## src/rtl/mem_arb_pkg.sv

```systemverilog
// Shared types for the two-core memory port arbiter: FSM states, the
// per-core request slot record and the timeout counter width.
package mem_arb_pkg;

  localparam int TIMEOUT_CNT_W = 8;

  // The slot record is sized for the memory geometry the arbiter is built for.
  localparam int SLOT_ADDR_W = 11;
  localparam int SLOT_DATA_W = 32;

  typedef enum logic [1:0] {
    IDLE,
    ISSUE,
    WAIT,
    RESP
  } state_t;

  typedef struct packed {
    logic                   we;
    logic [SLOT_ADDR_W-1:0] adrs;
    logic [SLOT_DATA_W-1:0] wdata;
  } req_slot_t;

endpackage

```

## src/rtl/mem_port_arbiter_if.sv

```systemverilog
// Core-side request/response and memory-side load/store port bundle.
// master = arbiter view, slave = cores plus memory view.
interface mem_port_arbiter_if #(
  parameter int ADDR_W = 11,
  parameter int DATA_W = 32
);

  logic [1:0]          core_req;
  logic [1:0]          core_we;
  logic [2*ADDR_W-1:0] core_adrs;
  logic [2*DATA_W-1:0] core_wdata;
  logic [1:0]          core_busy;
  logic [1:0]          core_done;
  logic [1:0]          core_err;
  logic [DATA_W-1:0]   core_rdata;

  logic                mem_r_en;
  logic [ADDR_W-1:0]   mem_r_adrs;
  logic                mem_w_en;
  logic [ADDR_W-1:0]   mem_w_adrs;
  logic [DATA_W-1:0]   mem_w_data;
  logic                mem_r_valid;
  logic                mem_w_valid;
  logic [DATA_W-1:0]   mem_r_data;

  modport master (
    input  core_req, core_we, core_adrs, core_wdata,
    input  mem_r_valid, mem_w_valid, mem_r_data,
    output core_busy, core_done, core_err, core_rdata,
    output mem_r_en, mem_r_adrs, mem_w_en, mem_w_adrs, mem_w_data
  );

  modport slave (
    output core_req, core_we, core_adrs, core_wdata,
    output mem_r_valid, mem_w_valid, mem_r_data,
    input  core_busy, core_done, core_err, core_rdata,
    input  mem_r_en, mem_r_adrs, mem_w_en, mem_w_adrs, mem_w_data
  );

endinterface

```

## src/rtl/mem_arb_slot.sv

```systemverilog
// One per-core pending slot: latches a request when free, holds it until
// the arbiter clears it in the response cycle.
module mem_arb_slot
  import mem_arb_pkg::*;
(
  input  logic                   clk,
  input  logic                   resetn,
  input  logic                   req,
  input  logic                   clr,
  input  logic                   we,
  input  logic [SLOT_ADDR_W-1:0] adrs,
  input  logic [SLOT_DATA_W-1:0] wdata,
  output logic                   pending,
  output req_slot_t              slot
);

  // Clear wins so a request arriving in the response cycle is dropped.
  always_ff @(posedge clk or negedge resetn) begin
    if (!resetn)      pending <= 1'b0;
    else if (clr)     pending <= 1'b0;
    else if (req)     pending <= 1'b1;
  end

  always_ff @(posedge clk) begin
    if (req && !pending) slot <= '{we: we, adrs: adrs, wdata: wdata};
  end

endmodule

```

## src/rtl/mem_port_arbiter.sv

```systemverilog
// Round-robin arbiter sharing one memory load/store port pair between two
// cores; one access in flight at a time, with timeout on the memory valid.
module mem_port_arbiter
  import mem_arb_pkg::*;
#(
  parameter int ADDR_W  = 11,
  parameter int DATA_W  = 32,
  parameter int TIMEOUT = 15
) (
  input logic                clk,
  input logic                resetn,
  mem_port_arbiter_if.master bus
);

  state_t                   state, state_nx;
  logic                     gnt, gnt_nx;
  logic                     last, last_nx;
  logic [TIMEOUT_CNT_W-1:0] cnt, cnt_nx;
  logic [1:0]               pending, clr;
  req_slot_t                slot_q [2];
  logic                     sel_we, hit;

  logic                     r_en_q, r_en_nx, w_en_q, w_en_nx;
  logic [ADDR_W-1:0]        r_adrs_q, r_adrs_nx, w_adrs_q, w_adrs_nx;
  logic [DATA_W-1:0]        w_data_q, w_data_nx, rdata_q, rdata_nx;
  logic [1:0]               done_q, done_nx, err_q, err_nx;

  for (genvar i = 0; i < 2; i++) begin : g_slot
    mem_arb_slot u_slot (
      .clk     (clk),
      .resetn  (resetn),
      .req     (bus.core_req[i]),
      .clr     (clr[i]),
      .we      (bus.core_we[i]),
      .adrs    (SLOT_ADDR_W'(bus.core_adrs[i*ADDR_W +: ADDR_W])),
      .wdata   (SLOT_DATA_W'(bus.core_wdata[i*DATA_W +: DATA_W])),
      .pending (pending[i]),
      .slot    (slot_q[i])
    );
  end

  assign clr    = (state == RESP) ? (gnt ? 2'b10 : 2'b01) : 2'b00;
  assign sel_we = slot_q[gnt].we;
  // Only the valid matching the access direction completes it.
  assign hit    = sel_we ? bus.mem_w_valid : bus.mem_r_valid;

  always_ff @(posedge clk or negedge resetn) begin
    if (!resetn) begin
      state    <= IDLE;
      gnt      <= 1'b0;
      last     <= 1'b1;
      cnt      <= '0;
      r_en_q   <= 1'b0;
      w_en_q   <= 1'b0;
      r_adrs_q <= '0;
      w_adrs_q <= '0;
      w_data_q <= '0;
      rdata_q  <= '0;
      done_q   <= '0;
      err_q    <= '0;
    end else begin
      state    <= state_nx;
      gnt      <= gnt_nx;
      last     <= last_nx;
      cnt      <= cnt_nx;
      r_en_q   <= r_en_nx;
      w_en_q   <= w_en_nx;
      r_adrs_q <= r_adrs_nx;
      w_adrs_q <= w_adrs_nx;
      w_data_q <= w_data_nx;
      rdata_q  <= rdata_nx;
      done_q   <= done_nx;
      err_q    <= err_nx;
    end
  end

  always_comb begin
    state_nx = state;
    gnt_nx   = gnt;
    last_nx  = last;
    cnt_nx   = cnt;
    case (state)
      IDLE: begin
        if (|pending) begin
          gnt_nx   = (&pending) ? ~last : pending[1];
          last_nx  = gnt_nx;
          state_nx = ISSUE;
        end
      end
      ISSUE: begin
        cnt_nx   = '0;
        state_nx = WAIT;
      end
      WAIT: begin
        if (hit || cnt == TIMEOUT_CNT_W'(TIMEOUT)) state_nx = RESP;
        else                                       cnt_nx   = cnt + TIMEOUT_CNT_W'(1);
      end
      RESP:    state_nx = IDLE;
      default: state_nx = IDLE;
    endcase
  end

  // Outputs are registered, so their next values follow the state transition.
  always_comb begin
    r_en_nx   = 1'b0;
    w_en_nx   = 1'b0;
    r_adrs_nx = r_adrs_q;
    w_adrs_nx = w_adrs_q;
    w_data_nx = w_data_q;
    rdata_nx  = '0;
    done_nx   = '0;
    err_nx    = '0;
    if (state == IDLE && state_nx == ISSUE) begin
      if (slot_q[gnt_nx].we) begin
        w_en_nx   = 1'b1;
        w_adrs_nx = ADDR_W'(slot_q[gnt_nx].adrs);
        w_data_nx = DATA_W'(slot_q[gnt_nx].wdata);
      end else begin
        r_en_nx   = 1'b1;
        r_adrs_nx = ADDR_W'(slot_q[gnt_nx].adrs);
      end
    end
    if (state == WAIT && state_nx == RESP) begin
      done_nx[gnt] = 1'b1;
      err_nx[gnt]  = !hit;
      if (hit && !sel_we) rdata_nx = bus.mem_r_data;
    end
  end

  assign bus.core_busy  = pending;
  assign bus.core_done  = done_q;
  assign bus.core_err   = err_q;
  assign bus.core_rdata = rdata_q;
  assign bus.mem_r_en   = r_en_q;
  assign bus.mem_r_adrs = r_adrs_q;
  assign bus.mem_w_en   = w_en_q;
  assign bus.mem_w_adrs = w_adrs_q;
  assign bus.mem_w_data = w_data_q;

endmodule

```

## src/flat_wrapper.sv

```systemverilog
// flat-port wrapper written by rule: the top's interface ports become plain ports
module mem_port_arbiter_flat import mem_arb_pkg::*;
#(
  parameter int ADDR_W  = 11,
  parameter int DATA_W  = 32,
  parameter int TIMEOUT = 15
)
  (clk, resetn, bus_core_req, bus_core_we, bus_core_adrs, bus_core_wdata, bus_mem_r_valid, bus_mem_w_valid, bus_mem_r_data, bus_core_busy, bus_core_done, bus_core_err, bus_core_rdata, bus_mem_r_en, bus_mem_r_adrs, bus_mem_w_en, bus_mem_w_adrs, bus_mem_w_data);
  mem_port_arbiter_if #(.ADDR_W(ADDR_W), .DATA_W(DATA_W)) bus_i ();
  input logic clk;
  input logic resetn;
  input wire logic [$bits(bus_i.core_req)-1:0] bus_core_req;
  input wire logic [$bits(bus_i.core_we)-1:0] bus_core_we;
  input wire logic [$bits(bus_i.core_adrs)-1:0] bus_core_adrs;
  input wire logic [$bits(bus_i.core_wdata)-1:0] bus_core_wdata;
  input wire logic [$bits(bus_i.mem_r_valid)-1:0] bus_mem_r_valid;
  input wire logic [$bits(bus_i.mem_w_valid)-1:0] bus_mem_w_valid;
  input wire logic [$bits(bus_i.mem_r_data)-1:0] bus_mem_r_data;
  output wire logic [$bits(bus_i.core_busy)-1:0] bus_core_busy;
  output wire logic [$bits(bus_i.core_done)-1:0] bus_core_done;
  output wire logic [$bits(bus_i.core_err)-1:0] bus_core_err;
  output wire logic [$bits(bus_i.core_rdata)-1:0] bus_core_rdata;
  output wire logic [$bits(bus_i.mem_r_en)-1:0] bus_mem_r_en;
  output wire logic [$bits(bus_i.mem_r_adrs)-1:0] bus_mem_r_adrs;
  output wire logic [$bits(bus_i.mem_w_en)-1:0] bus_mem_w_en;
  output wire logic [$bits(bus_i.mem_w_adrs)-1:0] bus_mem_w_adrs;
  output wire logic [$bits(bus_i.mem_w_data)-1:0] bus_mem_w_data;
  assign bus_i.core_req = bus_core_req;
  assign bus_i.core_we = bus_core_we;
  assign bus_i.core_adrs = bus_core_adrs;
  assign bus_i.core_wdata = bus_core_wdata;
  assign bus_i.mem_r_valid = bus_mem_r_valid;
  assign bus_i.mem_w_valid = bus_mem_w_valid;
  assign bus_i.mem_r_data = bus_mem_r_data;
  assign bus_core_busy = bus_i.core_busy;
  assign bus_core_done = bus_i.core_done;
  assign bus_core_err = bus_i.core_err;
  assign bus_core_rdata = bus_i.core_rdata;
  assign bus_mem_r_en = bus_i.mem_r_en;
  assign bus_mem_r_adrs = bus_i.mem_r_adrs;
  assign bus_mem_w_en = bus_i.mem_w_en;
  assign bus_mem_w_adrs = bus_i.mem_w_adrs;
  assign bus_mem_w_data = bus_i.mem_w_data;
  mem_port_arbiter #(.ADDR_W(ADDR_W), .DATA_W(DATA_W), .TIMEOUT(TIMEOUT)) u_core (.clk(clk), .resetn(resetn), .bus(bus_i));
endmodule
```

## config.mk

```make
export PLATFORM = asap7
export DESIGN_NAME = mem_port_arbiter_flat
export DESIGN_NICKNAME = d
export VERILOG_FILES = /design/src/rtl/mem_arb_pkg.sv /design/src/rtl/mem_port_arbiter_if.sv /design/src/rtl/mem_arb_slot.sv /design/src/rtl/mem_port_arbiter.sv /design/src/flat_wrapper.sv
export SDC_FILE = /design/constraint.sdc
export NUM_CORES = 1
export LEC_CHECK = 0
export BUFFER_PORTS_ARGS = -buffer_cell BUFx2_ASAP7_75t_R
export CORE_UTILIZATION = 25
export CORNER = WC
export CTS_CLUSTER_DIAMETER = 10
export CTS_CLUSTER_SIZE = 24
export DETAILED_ROUTE_END_ITERATION = 6
export GPL_TIMING_DRIVEN = 0
export SYNTH_ARGS = -nofsm -noshare
export SYNTH_HDL_FRONTEND = slang
export SYNTH_SLANG_ARGS = --single-unit
```

## constraint.sdc

```tcl
# times in ps, capacitances in fF
create_clock -name clk -period 475 [get_ports clk]
set_input_delay 95 -clock clk [delete_from_list [all_inputs] [get_ports clk]]
set_output_delay 95 -clock clk [all_outputs]
set_load 2 [all_outputs]
```

==> flow_summary.ini <==
[status]
status = completed

[worst_setup_path]
path_class = flop to flop
crit_family = simple AND/OR/NAND/NOR gates
slowest_delay_ps = 93
crit_chain = BUFx6f, NAND2x2, AOI211x1, OR5x1, BUFx6f, BUFx2, AND3x1, AOI21x1
path_depth = 8
rr_worst_depth = 8
worstPathMaxFanout = 10
crit_slowest_cell = DFFASRHQNx1
crit_path_end_kind = flop
start_kind = flop
cp.arrival_ps = 544
path_common_cell = BUFx6f
rrSetupSlack_ps = 15
r2r-end = u_core.bus.mem_w_adrs[2]$_DFFE_PN0P_
regToRegStartpoint = u_core.state[0]$_DFF_PN0_
worstPathRequired_ps = 559
cp.buffers_inverters = 3

[synth]
synth.largest_area_cell = DFFASRHQNx1
postSynthCellCount = 809
seq_area_frac_synth = 0.546
ys_ff_latch = 194
synthTopCellsByArea = DFFASRHQNx1 (33%), DFFHQNx1 (21%), AO21x1 (7.7%)
synth_area_um2 = 121
syn_area_per_cell_um2 = 0.149
synth.top_cell.area_share = 0.333
yosys_warnings = 1
ys_types = 32

[sta]
whs_ps = 8.66
slew_violations = 0
clock_skew_ps = 10.3
finalSetupViolCount = 0
fmax_ghz = 2.17
maxSlewHeadroom = 0.542
worstMarginPinSlew_ps = 146
post-route-period-util = 0.969
setup_ws_ps = 14.9
hold_viol_final = 0
period_needed_ps = 460

[drt]
drt_iter0_markers = 193
wire_per_inst_um = 2.30
drcViolationCount = 0
via_count = 8886
via_per_inst = 6.32
ant_nets = 0
firstDrtPassIters = 4
wirelength_um = 3230

[global_route]
gr-usage-m4 = 0.0328
grt_max_degree = 43
use_m3 = 0.127
use_m2 = 0.152
top_usage_layer = M2
grt_usage = 0.0683
grt_pass1_vias = 8225
grt_pass1_wl_um = 4770
gr-total-overflow = 0

[min_path]
hold_depth = 2
min_from = bus_core_wdata[20]
hold_end = u_core.g_slot[0].u_slot.slot[20]$_DFFE_PP_
hp-class = input port to flop

[place]
gp_congestion = 0.518
post-place-ws_ps = -47.0
post-dp-hpwl_um = 2390
portBuffers = 219
dp.cells = 1297
place_area_um2 = 147

[clock_network]
cts_buffers = 17
cts-root-buf = BUFx8
clockBufferDepth = 2
clk_latency_ps = 120
cts.sinks = 194
htreeDepth = 4
clkTransAtPathRegs_ps = 22
cts_tree = built

[floorplanning]
coreArea_um2 = 479
start_util = 0.252
pin_count = 220
std_cell_rows = 81
die_y_um = 24.0
die_w_um = 24.0
dieArea_um2 = 574

[finish]
nets = 1357
instances_no_fill = 1406
syn_to_final_growth_pct = 32.8
final_common_cell = BUFx2
drive_gt1_frac = 0.395
design_area_um2 = 160
final_cell_mix = BUFx2 (333), AO21x1 (106), DFFASRHQNx1 (106), TIEHIx1 (106), INVx1 (105)
num_antenna_cells = 0

[pwr]
p_per_area_nw_per_um2 = 12900
ir_drop_mv = 5.16
p_total_uw = 2060
p_leak_uw = 1.77

[job]
maxCapViolCount = 0
-- report_power, final --
part	total [uW]	switching (uW)	internal, uW
Clock	383	160	223
Sequential	733	107	626
Combinational	946	478	467
Total	2060	744	1310
-- sequential cells by signal, indices dropped and copies added, names as in the netlist, 2 cells and up --
name and count:
u_core.bus.core_rdata 32, u_core.bus.core_done 2, u_core.bus.core_err 2, u_core.g_slot.u_slot.slot 88, u_core.bus.mem_r_adrs 11, u_core.state 2, u_core.bus.mem_w_adrs 11, u_core.g_slot.u_slot.pending 2
u_core.cnt 8, u_core.bus.mem_w_data 32
-- cell usage after synthesis, drive strengths merged --
master	n
AND5	1
AO21	106
NAND2	10
AO211	1
AOI21	13
OR2	3
DFFHQN	88
AND2	40
AND3	18
OR3	16
OR5	2
BUF	59
DFFASRHQN	106
INV	106
TIEHI	1
AO221	33
OAI21	47
AO22	1
NOR2	91
OA31	1
MAJ	1
OA21	49
AOI211	2
NOR3	2
OR4	3
OA211	4
AND4	5
-- routing by layer --
| metal | up-vias | share of wire | wire, um |
|---|---|---|---|
| M1 | 3404 | - | - |
| M5 | 0 | 0.043 | 138 |
| M6 | 0 | 0 | 0 |
| M2 | 4829 | 0.41 | 1310 |
| M4 | 113 | 0.094 | 305 |
| M7 | - | 0 | 0 |
| M3 | 540 | 0.46 | 1470 |
-- logic make-up (layout without fill, tap and decap cells) --
logic type	count (synthesis)	in the layout	share of synthesized area
AO/OA/AOI/OAI	257	257	0.228
flip-flops	194	194	0.546
AND/OR/NAND/NOR	191	191	0.142
buffers and inverters	165	495	0.0825
adder cells (fa/ha/maj)	1	1	0.00109
other	1	106	0.000363
-- how the worst max path moves through the flow --
stage	start	slack [ps]	end
floorplan	u_core.state[1]$_DFF_PN0_	17	u_core.bus.mem_r_adrs[1]$_DFFE_PN0P_
global placement	resetn	-80	u_core.last$_DFFE_PN1P_
detailed placement	u_core.state[1]$_DFF_PN0_	-47	u_core.bus.mem_w_adrs[0]$_DFFE_PN0P_
CTS	u_core.state[0]$_DFF_PN0_	6	u_core.bus.mem_w_data[14]$_DFFE_PN0P_
global route	u_core.state[0]$_DFF_PN0_	-0.1	u_core.bus.mem_w_adrs[1]$_DFFE_PN0P_
finish	u_core.state[0]$_DFF_PN0_	15	u_core.bus.mem_w_adrs[2]$_DFFE_PN0P_
-- repair_timing --
item                       in CTS  in global routing
pin swaps                       2                  3
gates resized for setup         7                 14
hold buffers                   24                 38
setup buffers                   8                  6
setup endpoints to repair      56                 37
hold endpoints to repair       49                 47
cloned                          0                  1
-- metrics by stage --
| stage | util | TNS [ps] |
|---|---|---|
| floorplan | - | 0 |
| global placement | 0.304 | -1743 |
| detailed placement | 0.306 | -1967 |
| CTS | 0.327 | 0 |
| global route | 0.334 | -0.130 |
| finish | 0.334 | 0 |
-- final cells by class --
type	instances	area [um^2]
clock inverter	9	1.08
tie	106	4.64
fill	2228	319
multi-input combinational	449	44.8
clock buffer	23	6.15
timing repair buffer	298	22.6
sequential	194	65.8
tap	162	4.72
buffer	59	5.70
inverter	106	4.65
(Power assumes the default switching activity.)
